$ cat src/rtl/fifo_wr_arbiter.sv
// fifo_wr_arbiter
// Shares the write port of the async FIFO between NUM_REQ producers in the
// write-clock domain. Arbitration is round-robin, and each grant carries a
// burst of at most BURST_LEN words. FULL back-pressure is honoured.
// W_INC and WR_DATA are combinational, so the FIFO samples them on the same
// W_CLK edge that consumes the requester's word.
//
// Ports:
//   W_CLK     write-domain clock; all state changes on the rising edge
//   W_RST     asynchronous active-low reset
//   REQ       per-requester "word pending"
//   REQ_DATA  requester k word at [k*DATA_WIDTH +: DATA_WIDTH]
//   GNT       one-hot; REQ & GNT marks the word consumed on this edge
//   FULL      FIFO full flag (write domain)
//   W_INC     FIFO write enable
//   WR_DATA   FIFO write data (zero when not writing)
//   BUSY      high while a burst is in progress
//   OWNER     index of the current or last burst owner
//   WR_CNT    16-bit write counter, present only with FIFO_ARB_CNT_EN
//
// Optional feature macro: FIFO_ARB_CNT_EN adds WR_CNT.
//
// state    | meaning
// ---------+-----------------------------------------------------------
// ST_IDLE  | arbitrate; no transfer; pick next owner starting at ptr_q
// ST_BURST | transfer words of owner_q until BURST_LEN, REQ drop or reset

module fifo_wr_arbiter #(
  parameter int DATA_WIDTH = 8,
  parameter int NUM_REQ    = 4,
  parameter int BURST_LEN  = 4
) (
  input  logic                            W_CLK,
  input  logic                            W_RST,
  input  logic [NUM_REQ-1:0]              REQ,
  input  logic [NUM_REQ*DATA_WIDTH-1:0]   REQ_DATA,
  output logic [NUM_REQ-1:0]              GNT,
  input  logic                            FULL,
  output logic                            W_INC,
  output logic [DATA_WIDTH-1:0]           WR_DATA,
  output logic                            BUSY,
`ifdef FIFO_ARB_CNT_EN
  output logic [15:0]                     WR_CNT,
`endif
  output logic [$clog2(NUM_REQ)-1:0]      OWNER
);

  localparam int ID_W   = $clog2(NUM_REQ);
  localparam int BCNT_W = $clog2(BURST_LEN) + 1;
  localparam logic [NUM_REQ-1:0] GNT_ONE = NUM_REQ'(1);

  typedef enum logic {
    ST_IDLE  = 1'b0,
    ST_BURST = 1'b1
  } state_t;

  state_t              state_q, state_d;
  logic [ID_W-1:0]     owner_q, owner_d;
  logic [ID_W-1:0]     ptr_q, ptr_d;
  logic [BCNT_W-1:0]   bcnt_q, bcnt_d;

  logic                pick_vld;
  logic [ID_W-1:0]     pick_id;
  logic [ID_W-1:0]     cand;
  logic                owner_req;
  logic                w_inc;
  logic                busy;

  // Explicit wrap so non-power-of-2 NUM_REQ never lands on an unused index.
  function automatic logic [ID_W-1:0] inc_id(input logic [ID_W-1:0] id);
    if (id == ID_W'(NUM_REQ - 1)) begin
      return '0;
    end
    return id + ID_W'(1);
  endfunction

  // Round-robin search: ptr_q, ptr_q+1, ... ; first hit wins.
  always_comb begin
    pick_vld = 1'b0;
    pick_id  = '0;
    cand     = ptr_q;
    for (int i = 0; i < NUM_REQ; i++) begin
      if (!pick_vld && REQ[cand]) begin
        pick_vld = 1'b1;
        pick_id  = cand;
      end
      cand = inc_id(cand);
    end
  end

  always_comb begin
    state_d   = state_q;
    owner_d   = owner_q;
    ptr_d     = ptr_q;
    bcnt_d    = bcnt_q;
    w_inc     = 1'b0;
    busy      = 1'b0;
    owner_req = REQ[owner_q];

    case (state_q)
      ST_IDLE: begin
        if (pick_vld) begin
          owner_d = pick_id;
          bcnt_d  = '0;
          state_d = ST_BURST;
        end
      end
      ST_BURST: begin
        busy  = 1'b1;
        w_inc = owner_req & ~FULL;
        if (!owner_req) begin
          // A REQ drop ends the burst even if FULL releases in the same cycle.
          state_d = ST_IDLE;
          ptr_d   = inc_id(owner_q);
        end else if (w_inc) begin
          if (bcnt_q == BCNT_W'(BURST_LEN - 1)) begin
            state_d = ST_IDLE;
            ptr_d   = inc_id(owner_q);
          end else begin
            bcnt_d = bcnt_q + BCNT_W'(1);
          end
        end
        // FULL with REQ held: stall, everything holds.
      end
      default: begin
        state_d = ST_IDLE;
      end
    endcase
  end

  always_ff @(posedge W_CLK or negedge W_RST) begin
    if (!W_RST) begin
      state_q <= ST_IDLE;
      owner_q <= '0;
      ptr_q   <= '0;
      bcnt_q  <= '0;
    end else begin
      state_q <= state_d;
      owner_q <= owner_d;
      ptr_q   <= ptr_d;
      bcnt_q  <= bcnt_d;
    end
  end

  assign W_INC   = w_inc;
  assign GNT     = w_inc ? (GNT_ONE << owner_q) : '0;
  assign WR_DATA = w_inc ? REQ_DATA[int'(owner_q) * DATA_WIDTH +: DATA_WIDTH] : '0;
  assign BUSY    = busy;
  assign OWNER   = owner_q;

`ifdef FIFO_ARB_CNT_EN
  logic [15:0] wr_cnt_q, wr_cnt_d;

  // Wraps 16'hFFFF -> 0 naturally.
  always_comb begin
    wr_cnt_d = wr_cnt_q + 16'(w_inc);
  end

  always_ff @(posedge W_CLK or negedge W_RST) begin
    if (!W_RST) begin
      wr_cnt_q <= '0;
    end else begin
      wr_cnt_q <= wr_cnt_d;
    end
  end

  assign WR_CNT = wr_cnt_q;
`endif

endmodule

$ cat config.mk
export PLATFORM = asap7
export DESIGN_NAME = fifo_wr_arbiter
export DESIGN_NICKNAME = d
export VERILOG_FILES = /design/src/rtl/fifo_wr_arbiter.sv
export SDC_FILE = /design/constraint.sdc
export NUM_CORES = 1
export LEC_CHECK = 0
export BUFFER_PORTS_ARGS = -buffer_cell BUFx4_ASAP7_75t_R
export CORE_MARGIN = 1
export CORE_UTILIZATION = 47
export CORNER = BC
export DETAILED_ROUTE_END_ITERATION = 12
export PLACE_DENSITY = 0.81
export SETUP_SLACK_MARGIN = 15.0
export SLEW_MARGIN = 10
export SYNTH_ARGS = -nofsm -noshare
export SYNTH_HDL_FRONTEND = slang
export SYNTH_SLANG_ARGS = --single-unit
export TNS_END_PERCENT = 30
$ cat constraint.sdc
# times in ps, capacitances in fF
create_clock -name W_CLK -period 190 [get_ports W_CLK]
set_clock_uncertainty 15 [all_clocks]
set_input_delay 9.5 -clock W_CLK [delete_from_list [all_inputs] [get_ports W_CLK]]
set_output_delay 9.5 -clock W_CLK [all_outputs]
set_load 10 [all_outputs]
# After elaboration in Yosys (flattened, before gate mapping)
# Index checks and enable logic that the tools add are counted.
word_totals:
  mem_count: 0
  ff_bits: 8
  out_inout_bits: 16
  latch_bits: 0
  ram_bits: 0
  in_bits: 39
  mem_bits_ro: 0
  word_cells: 93
op_classes:
  bitwise_logic: 3
  magnitude_cmp: 5
  shifts: 2
  mux: 54
  n_div: 0
  addsub: 5
  reduce_logical: 9
  multipliers: 0
  eq_ne: 11
ops:
  columns: ["op", "n"]
  rows:
  - ["2-to-1 mux 2 bit", 16]
  - ["variable part select 32 x 6 -> 8 bit", 1]
  - ["2-to-1 mux 1 bit", 25]
  - ["< comparator 2 x 3 -> 1 bit (second input constant)", 5]
  - ["2-to-1 mux 3 bit", 4]
  - ["binary-select mux 1 bit (select 2 bit)", 5]
  - ["adder 2 x 1 -> 2 bit (second input constant)", 4]
  - ["== test 2 bit (second input constant)", 4]
  - ["2-to-1 mux 8 bit", 1]
  - ["!= test 2 x 1 -> 1 bit (second input constant)", 4]
  - ["case mux 3 bit (2 select lines)", 1]
  - ["2-to-1 mux 4 bit", 1]
  - ["!= test 2 bit (second input constant)", 2]
  - ["AND reduction 4 bit", 1]
  - ["<< shifter 1 x 2 -> 4 bit (first input constant)", 1]
  - ["adder 3 x 1 -> 3 bit (second input constant)", 1]
  - ["== test 3 x 2 -> 1 bit (second input constant)", 1]
  - ["logical AND 1 bit", 3]
  - ["zero test 1 bit", 3]
  - ["AND reduction 3 bit", 1]
  - ["inverter 1 bit", 2]
  - ["case mux 1 bit (2 select lines)", 1]
  - ["AND reduction 2 bit", 1]
  - ["bitwise AND 1 bit", 1]

# Longest topological paths before layout
# Gate-level depths: netlist of the first run.
logic_depth:
  depth_word: 15
  mapped_depth: 6
  depth_no_buf: 5

# Worst setup path after synthesis of the first run
# OpenSTA, ideal clock, no wires.
synth_timing:
  path_kind: "register to output"
  startpoint: "reg owner_q[1], in the netlist OWNER[1]"
  endpoint: "out GNT[0]"
  n_path_buf: 1
  stages_incl_launch_ff: 6
  arrival_time_ps: 180.6
  required_time_ps: 165.5
  path_slack_ps: -15.1
  path_cell_list: "DFFASRHQNx1 INVx1 OR3x1 OAI22x1 BUFx6f AND3x1"
synth_between:
  elab_chain_len: 5
  elab_cells_between_ends: 6
  classes_between: "shift: 1; mux: 4; bitwise: 1"
synth_rtl:
  columns: ["element", "line_no", "rtl"]
  rows:
  - ["start: declaration", "58", "logic [ID_W-1:0] owner_q, owner_d;"]
  - ["start signal: assignment", "139", "owner_q <= owner_d;"]
  - ["binary-select mux 1 bit (select 2 bit)", "98", "owner_req = REQ[owner_q];"]
  - ["2-to-1 mux 1 bit (not written as such)", "98", null]
  - ["bitwise AND 1 bit", "110", "w_inc = owner_req & ~FULL;"]
  - ["2-to-1 mux 1 bit", "100", "case (state_q)"]
  - ["net W_INC", "39", "output logic W_INC,"]
  - ["2-to-1 mux 4 bit", "146", "assign GNT = w_inc ? (GNT_ONE << owner_q) : '0;"]
  - ["end: declaration", "37", "output logic [NUM_REQ-1:0] GNT,"]
# The timed path passes the listed nets, and every way through them passes these cells. The select of a mux whose other input is x is not followed.

# Worst setup path after layout of the first run
layout_timing:
  startpoint: "reg owner_q[0], in the netlist OWNER[0]"
  endpoint: "out WR_DATA[2]"
layout_between:
  elab_chain_len: 5
  elab_cells_between_ends: 6
  classes_between: "shift: 1; mux: 4; bitwise: 1"
layout_rtl:
  columns: ["element", "line_no", "rtl"]
  rows:
  - ["parallel branches: the longest is 4 deep, another holds variable part select 32 x 6 -> 8 bit", null, null]
  - ["2-to-1 mux 8 bit (*)", "147", "assign WR_DATA = w_inc ? REQ_DATA[int'(owner_q) * DATA_WIDTH +: DATA_WIDTH] : '0;"]
  - ["end: declaration", "40", "output logic [DATA_WIDTH-1:0] WR_DATA,"]
# Mark *: on every way between the ends. The select of a mux whose other input is x is not followed.

==> impl_results.md, run 1 <==
- Reg2reg end: bcnt_q[1]$_DFFE_PN0P_
- CTS tree: built
- Post-synthesis cell area: 13.9 sq um
- Die X-Extent: 7.44 um
- Sequential-to-total area share from yosys stat: 0.218
- Max transition margin: 0.869
- Storage cell area: 3.03 sq um
- Reg-to-Reg Start: OWNER[0]$_DFFE_PN0P_
- Final core utilization: 0.847
- First-pass GRT wire length: 656 um
- CTS H-tree depth: 1
- Failing checks: setup timing
- Synth-to-Final Area Change: 68.7%
- Tightest Pin Transition: 42.0 ps
- Final setup violation count: 16
- Fin crit period: 224 ps
- Final Max Slew Viols: 0
- CP most frequent cell: BUFx6f
- Clock-pin slew on the worst setup and hold paths: 11 ps
- Final hold viol count: 0
- Status: finished, violations left
- Synth Flop Type: DFFASRHQNx1
- Asr flop ratio synth: 1.00
- Via count: 1541
- Gr ovfl total: 0
- Via/cell ratio: 6.32
- Top post-synthesis cells by area: DFFASRHQNx1 22%, AO21x1 14%, AND2x2 12%, OA211x2 9.2%, OR2x2 5.0%
- CTS buffer count: 3
- Maxcap violations: 0
- Synth warnings: 1
- Num Clock Sinks: 8
- Area taken by multi-input logic gates: 9.89 sq um
- Final nets: 247
- Buf/Inv on CP: 3
- Worst-Skew Late Latency: 28 ps
- CTS Buffer Depth: 2
- CP endpoint kind: output port
- WP data required: 166 ps
- Max Freq: 4.46 GHz
- Final period util: 1.18
- Core area: 27.7 sq um
- RSZ-0062 raised after global routing: true
- DR WL M4: 44 um
- Synth cell count leaders: 22 x AO21x1, 19 x AND2x2, 13 x INVx1, 11 x OA211x2
- Drt total wl: 404 um
- Number of routed nets with antenna violations: 0
- CP Cell Sequence: BUFx6f -> BUFx12f -> AND2x2 -> AO21x1 -> OR2x2 -> OA211x2 -> BUFx6f
- I/O pins: 55
- Max incr delay on CP: 43 ps
- N_diodes: 0
- Critical path's slowest cell: DFFASRHQNx1
- Die height: 7.44 um
- CP top delay family: buffers and inverters
- Pin count of the biggest net entering global routing: 17
- Power Density: 41900 mW/mm^2
- CP startpoint kind: register
- Leak: 16.0 nW
- DRC: 0
- DR WL M3: 205 um
- WL M2: 127 um
- Yosys reg bits: 8
- WL/cell: 1.66 um
- Hold Path Class: input pin to asynchronous set/reset pin
- Top-area cell type share of the netlist area: 0.218
- Starting Density: 0.502
- WHS: 3.19 ps
- Reg2reg setup slack: -26 ps
- Full die area: 55.4 sq um
- Synth Instances: 126
- R2r worst-path depth: 8
- DR iter-0 viols: 15
- Worst endpoint data arrival time: 200 ps
- Drt first pass iters: 2
- RD Place Congestion: 0.491
- Avg Inst Size Synth: 0.110 sq um
- FP Rows: 19
- DP Wirelength: 317 um
- Distinct cells, synth: 27
- Vias in the first global route: 1504
- Port Buf Inserts: 54
- Fill cells: 128
- Gr usage total: 0.0894
- WP depth: 7
- Critical path class: register to output port
- Layout cell share with drive strength beyond 1: 0.636
- Area leader, netlist: DFFASRHQNx1
- Root Driver: BUFx2
- Most common cell in the synthesized netlist: AO21x1
- Setup WS post-layout: -34.1 ps
- Critical Path Fanout Max: 12
- Max rail drop VDD: 22700 uV
-- metal layers --
| layer | up-vias | part of all wire | global-route usage |
|---|---|---|---|
| M3 | 131 | 0.51 | 0.180 |
| M6 | 0 | 0 | 0 |
| M5 | 0 | 0.067 | 0.0392 |
| M2 | 775 | 0.31 | 0.181 |
| M7 | - | 0 | 0 |
| M1 | 596 | - | - |
| M4 | 39 | 0.11 | 0.0362 |
-- worst max path at each step --
stage                     slack, ps    endpoint                  from
after floorplan                  -7  WR_DATA[1]  OWNER[1]$_DFFE_PN0P_
after detailed placement        -14  WR_DATA[5]  OWNER[0]$_DFFE_PN0P_
after global placement          -10  WR_DATA[5]  OWNER[0]$_DFFE_PN0P_
final                           -34  WR_DATA[2]  OWNER[0]$_DFFE_PN0P_
after CTS                       -32  WR_DATA[5]  OWNER[0]$_DFFE_PN0P_
after global routing            -39  WR_DATA[7]  OWNER[0]$_DFFE_PN0P_
-- area by class of cell --
cell class                 count  share of cell area
sequential                     8               0.129
tap                           38              0.0472
multi-input combinational     97               0.421
tie                            8              0.0149
timing repair buffer          76               0.351
clock buffer                   3             0.00932
inverter                      14              0.0267
-- sequential cells by signal, summed over array words and instances (netlist names) --
register and count:
OWNER 2, ptr_q 2, bcnt_q 3, state_q 1
-- where the power goes --
group,switching (mW),total (mW),internal (mW)
sequential,0.0301,0.126,0.0963
clock,0.0211,0.0422,0.0211
combinational,0.400,0.815,0.415
-- timing repair --
action	4_1_cts	5_1_grt
resized for setup	24	4
gates cloned	1	0
setup endpoints to repair	19	21
hold buffers	3	0
setup buffers	4	0
hold endpoints to repair	8	0
pin swaps	2	3
-- per-stage QoR --
step	TNS [ps]	std cells	power, mW	setup WS (ps)	cell area, sq um
after global placement	-76.9	233	0.857	-10.2	21.7
after global routing	-481	244	1.01	-38.8	23.5
final	-416	244	0.984	-34.1	23.5
after floorplan	-60.9	133	0.690	-6.61	14.4
after detailed placement	-109	233	0.866	-13.9	21.7
after CTS	-385	244	0.971	-32.5	23.3
-- cell usage in the layout (no fill, tap or decap), drive strengths merged --
cell type   n
AND2       19
AND3        3
AND4        1
AO21       22
AO22        1
AO221       1
AO32        2
AOI211      1
BUF        79
DFFASRHQN   8
INV        14
NAND2       3
NOR2        5
OA21        5
OA211      11
OA22        1
OA31        1
OAI21       4
OAI22       2
OR2         8
OR3         4
OR4         2
TIEHI       8
XOR2        1
-- tightest hold or removal path, delay by kind of cell --
kind     cells  cell delay, ps
buf+inv      4              59
-- logic make-up (layout without fill, tap and decap cells) --
family,after synthesis,after routing,synth area share
AO/OA/AOI/OAI,50,51,0.387
other,1,8,0.00314
AND/OR/NAND/NOR,45,45,0.286
flip-flops,8,8,0.218
XOR/XNOR,1,1,0.0115
buffers and inverters,21,93,0.0943
(Power assumes the default switching activity.)
==> run 2: changes to the inputs <==
--- a/config.mk
+++ b/config.mk
@@ -5,13 +5,14 @@
 export SDC_FILE = /design/constraint.sdc
 export NUM_CORES = 1
 export LEC_CHECK = 0
+export ABC_CLOCK_PERIOD_IN_PS = 190
 export BUFFER_PORTS_ARGS = -buffer_cell BUFx4_ASAP7_75t_R
 export CORE_MARGIN = 1
 export CORE_UTILIZATION = 47
 export CORNER = BC
 export DETAILED_ROUTE_END_ITERATION = 12
 export PLACE_DENSITY = 0.81
-export SETUP_SLACK_MARGIN = 15.0
+export SETUP_SLACK_MARGIN = 50.0
 export SLEW_MARGIN = 10
 export SYNTH_ARGS = -nofsm -noshare
 export SYNTH_HDL_FRONTEND = slang
==> run 2 against run 1 <==
The run still ends with setup timing unresolved. Die area stayed put. Clock-buffer cell count unchanged. Wire length increased by 0.25%. First-iteration DRC count rose by 20%. Critical path depth unchanged. Largest cell class unchanged.
==> impl_results.md, run 2 (synthesis results as in run 1) <==
- Fill cells: 128
- WL/cell: 1.66 um
- Fin crit period: 224 ps
- First-pass GRT wire length: 656 um
- CP startpoint kind: register
- Vias in the first global route: 1504
- Failing checks: setup timing
- N_diodes: 0
- CP endpoint kind: output port
- Critical Path Fanout Max: 12
- Drt first pass iters: 3
- Biggest register: bcnt_q
- Fin Setup TNS: -407 ps
- Final nets: 247
- NetSw: 0.452 mW
- Number of routed nets with antenna violations: 0
- Port Buf Inserts: 54
- Final hold viol count: 0
- Num Clock Sinks: 8
- Gr ovfl total: 0
- Layout cell share with drive strength beyond 1: 0.636
- Max FFs per register: 3
- Power Density: 42000 mW/mm^2
- Via/cell ratio: 6.35
- Worst endpoint data arrival time: 199 ps
- Root Driver: BUFx2
- CTS tree: built
- Status: finished, violations left
- Commonest non-fill, non-tap cell in the layout: BUFx4
- Final period util: 1.18
- Die X-Extent: 7.44 um
- Critical path class: register to output port
- Synth-to-Final Area Change: 68.7%
- Final setup violation count: 16
- WP data required: 166 ps
- Leak: 16.0 nW
- Via count: 1549
- Max transition margin: 0.868
- Starting Density: 0.502
- CTS Buffer Depth: 2
- Worst-Skew Late Latency: 28 ps
- RD Place Congestion: 0.491
- Sw Ratio: 0.459
- Die height: 7.44 um
- Seq pwr share: 0.128
- Commonest cells after routing, fill and taps aside: 42 x BUFx4, 22 x AO21x1, 18 x AND2x2
- Clock-pin slew on the worst setup and hold paths: 11 ps
- CTS H-tree depth: 1
- Drt total wl: 405 um
- Final Max Slew Viols: 0
- DRC: 0
- Internal: 0.532 mW
- Max rail drop VDD: 22700 uV
- Clk pwr share: 0.043
- Core area: 27.7 sq um
- Gr usage total: 0.0894
- Total power: 0.985 mW
- Max Freq: 4.46 GHz
- Full die area: 55.4 sq um
- RSZ-0062 raised after global routing: true
- DP Wirelength: 317 um
- Tightest Pin Transition: 42.2 ps
- DR iter-0 viols: 18
- FP Rows: 19
- Setup WS post-layout: -34.0 ps
- I/O pins: 55
- Comb pwr share: 0.829
- Pin count of the biggest net entering global routing: 17
- Hold Path Class: input pin to asynchronous set/reset pin
- Maxcap violations: 0
- CTS buffer count: 3
==> run 2: cell counts in the layout (fill, tap and decap cells not counted) <==
Identical to the previous run, type by type.
==> run 2: worst max-delay path: stages, from the launching register on <==
cell         delay [ps]
DFFASRHQNx1          43
BUFx6f               20
BUFx12f              16
AND2x2               16
AO21x1               15
OR2x2                15
OA211x2              27
BUFx6f               17
==> run 2: final timing paths <==
path / from / to / slack, ps / cells after the start
setup / recovery: OWNER[0]$_DFFE_PN0P_ / WR_DATA[2] / -34 / 7
hold / removal: W_RST / OWNER[1]$_DFFE_PN0P_ / 3 / 4
setup reg to reg: OWNER[0]$_DFFE_PN0P_ / bcnt_q[1]$_DFFE_PN0P_ / -25 / 8
hold reg to reg: bcnt_q[2]$_DFFE_PN0P_ / bcnt_q[2]$_DFFE_PN0P_ / 42 / 2
max in group asynchronous: W_RST / bcnt_q[2]$_DFFE_PN0P_ / 145 / 4
min in group W_CLK: REQ[1] / OWNER[1]$_DFFE_PN0P_ / 4 / 4
==> run 2: through the flow <==
| step | area, sq um | utilization | instances | hold WS (ps) | worst slack (ps) |
|---|---|---|---|---|---|
| floorplan | 14.4 | - | 133 | -22.4 | -6.61 |
| global placement | 21.7 | 0.785 | 233 | -0.477 | -10.2 |
| detailed placement | 21.7 | 0.785 | 233 | -0.233 | -13.9 |
| CTS | 23.3 | 0.841 | 244 | 2.53 | -32.5 |
| global route | 23.5 | 0.847 | 244 | 3.33 | -38.8 |
| finish | 23.5 | 0.847 | 244 | 3.11 | -34.0 |
==> run 2: layer usage <==
| metal | up-vias | wire length, um | GRT usage | part of all wire |
|---|---|---|---|---|
| M1 | 596 | - | - | - |
| M2 | 791 | 126 | 0.181 | 0.31 |
| M3 | 124 | 207 | 0.180 | 0.51 |
| M4 | 38 | 43 | 0.0362 | 0.11 |
| M5 | 0 | 27 | 0.0392 | 0.067 |
| M6 | 0 | 0 | 0 | 0 |
| M7 | - | 0 | 0 | 0 |
==> run 2: cell type report <==
type,count,area [sq um],share of cell area
Inverter,14,0.627,0.0267
Tap cell,38,1.11,0.0472
Timing Repair Buffer,76,8.24,0.351
Tie cell,8,0.350,0.0149
Multi-Input combinational cell,97,9.89,0.421
Sequential cell,8,3.03,0.129
Clock buffer,3,0.219,0.00932
==> run 2: timing repair <==
item | 4_1_cts | 5_1_grt
endpoints found under the setup margin | 24 | 24
gates resized for setup | 24 | 4
pin swaps | 5 | 4
hold buffers | 3 | 0
hold endpoints to repair | 8 | 0
setup buffers | 4 | 0
cloned | 1 | 0
==> run 2: power by group through the flow <==
stage	Sequential, mW	Clock [mW]	Combinational (mW)
5_1_grt	0.129	0.0448	0.840
6_report	0.126	0.0423	0.816
3_5_place_dp	0.128	0	0.738
3_3_place_gp	0.127	0	0.730
2_1_floorplan	0.129	0	0.562
4_1_cts	0.127	0.0428	0.802
==> run 3: changes to the inputs <==
--- a/config.mk
+++ b/config.mk
@@ -7,11 +7,13 @@
 export LEC_CHECK = 0
 export ABC_CLOCK_PERIOD_IN_PS = 190
 export BUFFER_PORTS_ARGS = -buffer_cell BUFx4_ASAP7_75t_R
+export CELL_PAD_IN_SITES_DETAIL_PLACEMENT = 1
+export CELL_PAD_IN_SITES_GLOBAL_PLACEMENT = 1
 export CORE_MARGIN = 1
-export CORE_UTILIZATION = 47
+export CORE_UTILIZATION = 34
 export CORNER = BC
 export DETAILED_ROUTE_END_ITERATION = 12
-export PLACE_DENSITY = 0.81
+export PLACE_DENSITY_LB_ADDON = 0.1
 export SETUP_SLACK_MARGIN = 50.0
 export SLEW_MARGIN = 10
 export SYNTH_ARGS = -nofsm -noshare
==> run 3 against run 2 <==
The flow still finishes with violations (setup timing). Largest cell class unchanged. Register-to-register slack better by 11 ps. First-iteration DRC count is 89% higher. Setup slack better by 2.0 ps. Flip-flop and latch count stayed put. Clock power is 2% higher. Wire length is 0.99% higher. Critical path depth stayed put. Hold slack worse by 0.64 ps. Non-clock buffer count is 4 lower. Final cell count is 1.2% higher. Sequential share of layout area is 0.056 points higher. Global-route usage is 1.1 points lower.
==> impl_results.md, run 3 (synthesis results as in run 1) <==
- Hold Path Class: input pin to asynchronous set/reset pin
- Commonest cells after routing, fill and taps aside: 40 x BUFx4, 22 x AO21x1, 19 x AND2x2
- Top sig layer: M5
- CTS H-tree depth: 1
- Max rail drop VDD: 9960 uV
- RD Place Congestion: 0.497
- Final period util: 1.17
- Clock-pin slew on the worst setup and hold paths: 11 ps
- DR WL M3: 207 um
- CP Cell Sequence: BUFx6f -> NAND2x2 -> OA21x2 -> OAI22x1 -> BUFx3 -> OA211x2 -> BUFx6f
- Critical path class: register to output port
- Placed Cells: 239
- WL/cell: 1.66 um
- Starting Density: 0.355
- Placement Cell Area: 21.7 sq um
- DR iter-0 viols: 34
- Status: finished, violations left
- Failing checks: setup timing
- Power Density: 41500 mW/mm^2
- Gr ovfl total: 0
- R2r worst-path depth: 9
- Worst endpoint data arrival time: 197 ps
- Critical path's slowest cell: DFFASRHQNx1
- CTS Buffer Depth: 2
- Drt total wl: 409 um
- Via/cell ratio: 5.81
- Port Buf Inserts: 54
- Commonest non-fill, non-tap cell in the layout: BUFx4
- Maxcap violations: 0
- Leak: 15.8 nW
- Final Max Slew Viols: 0
- CTS buffer count: 3
- FP Rows: 23
- WHS: 2.47 ps
- CP startpoint kind: register
- Gr usage total: 0.0780
- Setup WS post-layout: -31.9 ps
- WL M2: 147 um
- DR WL M4: 27 um
- Max Freq: 4.51 GHz
- CTS tree: built
- DP Wirelength: 346 um
- Cell area after layout: 23.4 sq um
- Pin count of the biggest net entering global routing: 19
- Synth-to-Final Area Change: 67.9%
- Final hold viol count: 0
- Max incr delay on CP: 48 ps
- Die X-Extent: 8.40 um
- Drt first pass iters: 4
- Full die area: 70.5 sq um
- Max transition margin: 0.872
- CP most frequent cell: BUFx6f
- Post-route insts no fill: 247
- Total power: 0.969 mW
- RSZ-0062 raised after global routing: true
- I/O pins: 55
- Worst-Skew Late Latency: 28 ps
- Root Driver: BUFx2
- N_diodes: 0
- Die height: 8.40 um
- First-pass GRT wire length: 690 um
- Num Clock Sinks: 8
- Final setup violation count: 15
- CP endpoint kind: output port
- Fin crit period: 222 ps
- Final nets: 242
- Biggest register: bcnt_q
- Max FFs per register: 3
- WP data required: 166 ps
- Number of routed nets with antenna violations: 0
- Layout cell share with drive strength beyond 1: 0.637
- Core area: 39.2 sq um
- Via count: 1436
- Critical Path Fanout Max: 7
- Tightest Pin Transition: 40.8 ps
- DRC: 0
- Vias in the first global route: 1523
==> run 3: final cells by class <==
| cell class | instances | area (sq um) |
|---|---|---|
| tie cells | 8 | 0.350 |
| flip-flops and latches | 8 | 3.03 |
| well taps | 46 | 1.34 |
| multi-input cells | 96 | 9.68 |
| clock buffers | 3 | 0.219 |
| inverters | 14 | 0.671 |
| fillers | 328 | 15.9 |
| repair buffers | 72 | 8.06 |
==> run 3: critical path: cells and delay by family (launching register included) <==
kind                   cells  cell delay [ps]
buffers and inverters      3               55
AOI/OAI and AO/OA          3               54
DFF                        1               48
and+or+nand+nor            1                8
==> run 3: metal layers <==
metal / GRT usage / vias up
M4: 0.0234 / 32
M6: 0 / 0
M5: 0.0321 / 0
M2: 0.161 / 748
M7: 0 / -
M1: - / 583
M3: 0.163 / 73
==> run 3: path summary, 6_finish.rpt <==
check / start / endpoint / slack, ps
setup / recovery: OWNER[0]$_DFFE_PN0P_ / WR_DATA[3] / -32
hold / removal: W_RST / bcnt_q[2]$_DFFE_PN0P_ / 2
setup reg to reg: OWNER[0]$_DFFE_PN0P_ / bcnt_q[1]$_DFFE_PN0P_ / -14
hold reg to reg: bcnt_q[1]$_DFFE_PN0P_ / bcnt_q[0]$_DFFE_PN0P_ / 42
max in group asynchronous: W_RST / OWNER[1]$_DFFE_PN0P_ / 145
min in group W_CLK: REQ[1] / OWNER[1]$_DFFE_PN0P_ / 4
==> run 3: what timing repair did <==
| item | 4_1_cts | 5_1_grt |
|---|---|---|
| hold buffers | 3 | 0 |
| endpoints found under the setup margin | 24 | 24 |
| pin swaps | 5 | 1 |
| hold endpoints to repair | 8 | 0 |
| resized for setup | 34 | 4 |
| setup buffers | 2 | 0 |
==> run 3: power by group <==
| part | switching [mW] | total, mW | internal (mW) |
|---|---|---|---|
| Clock | 0.0221 | 0.0433 | 0.0212 |
| Sequential | 0.0303 | 0.127 | 0.0962 |
| Combinational | 0.392 | 0.799 | 0.407 |
| Total | 0.444 | 0.969 | 0.525 |
==> run 3: through the flow <==
step	TNS (ps)	utilization	setup WS, ps
floorplan	-60.9	-	-6.61
finish	-361	0.595	-31.9
global route	-460	0.595	-39.3
detailed placement	-73.1	0.554	-8.48
global placement	-56.6	0.554	-6.98
CTS	-369	0.590	-32.7
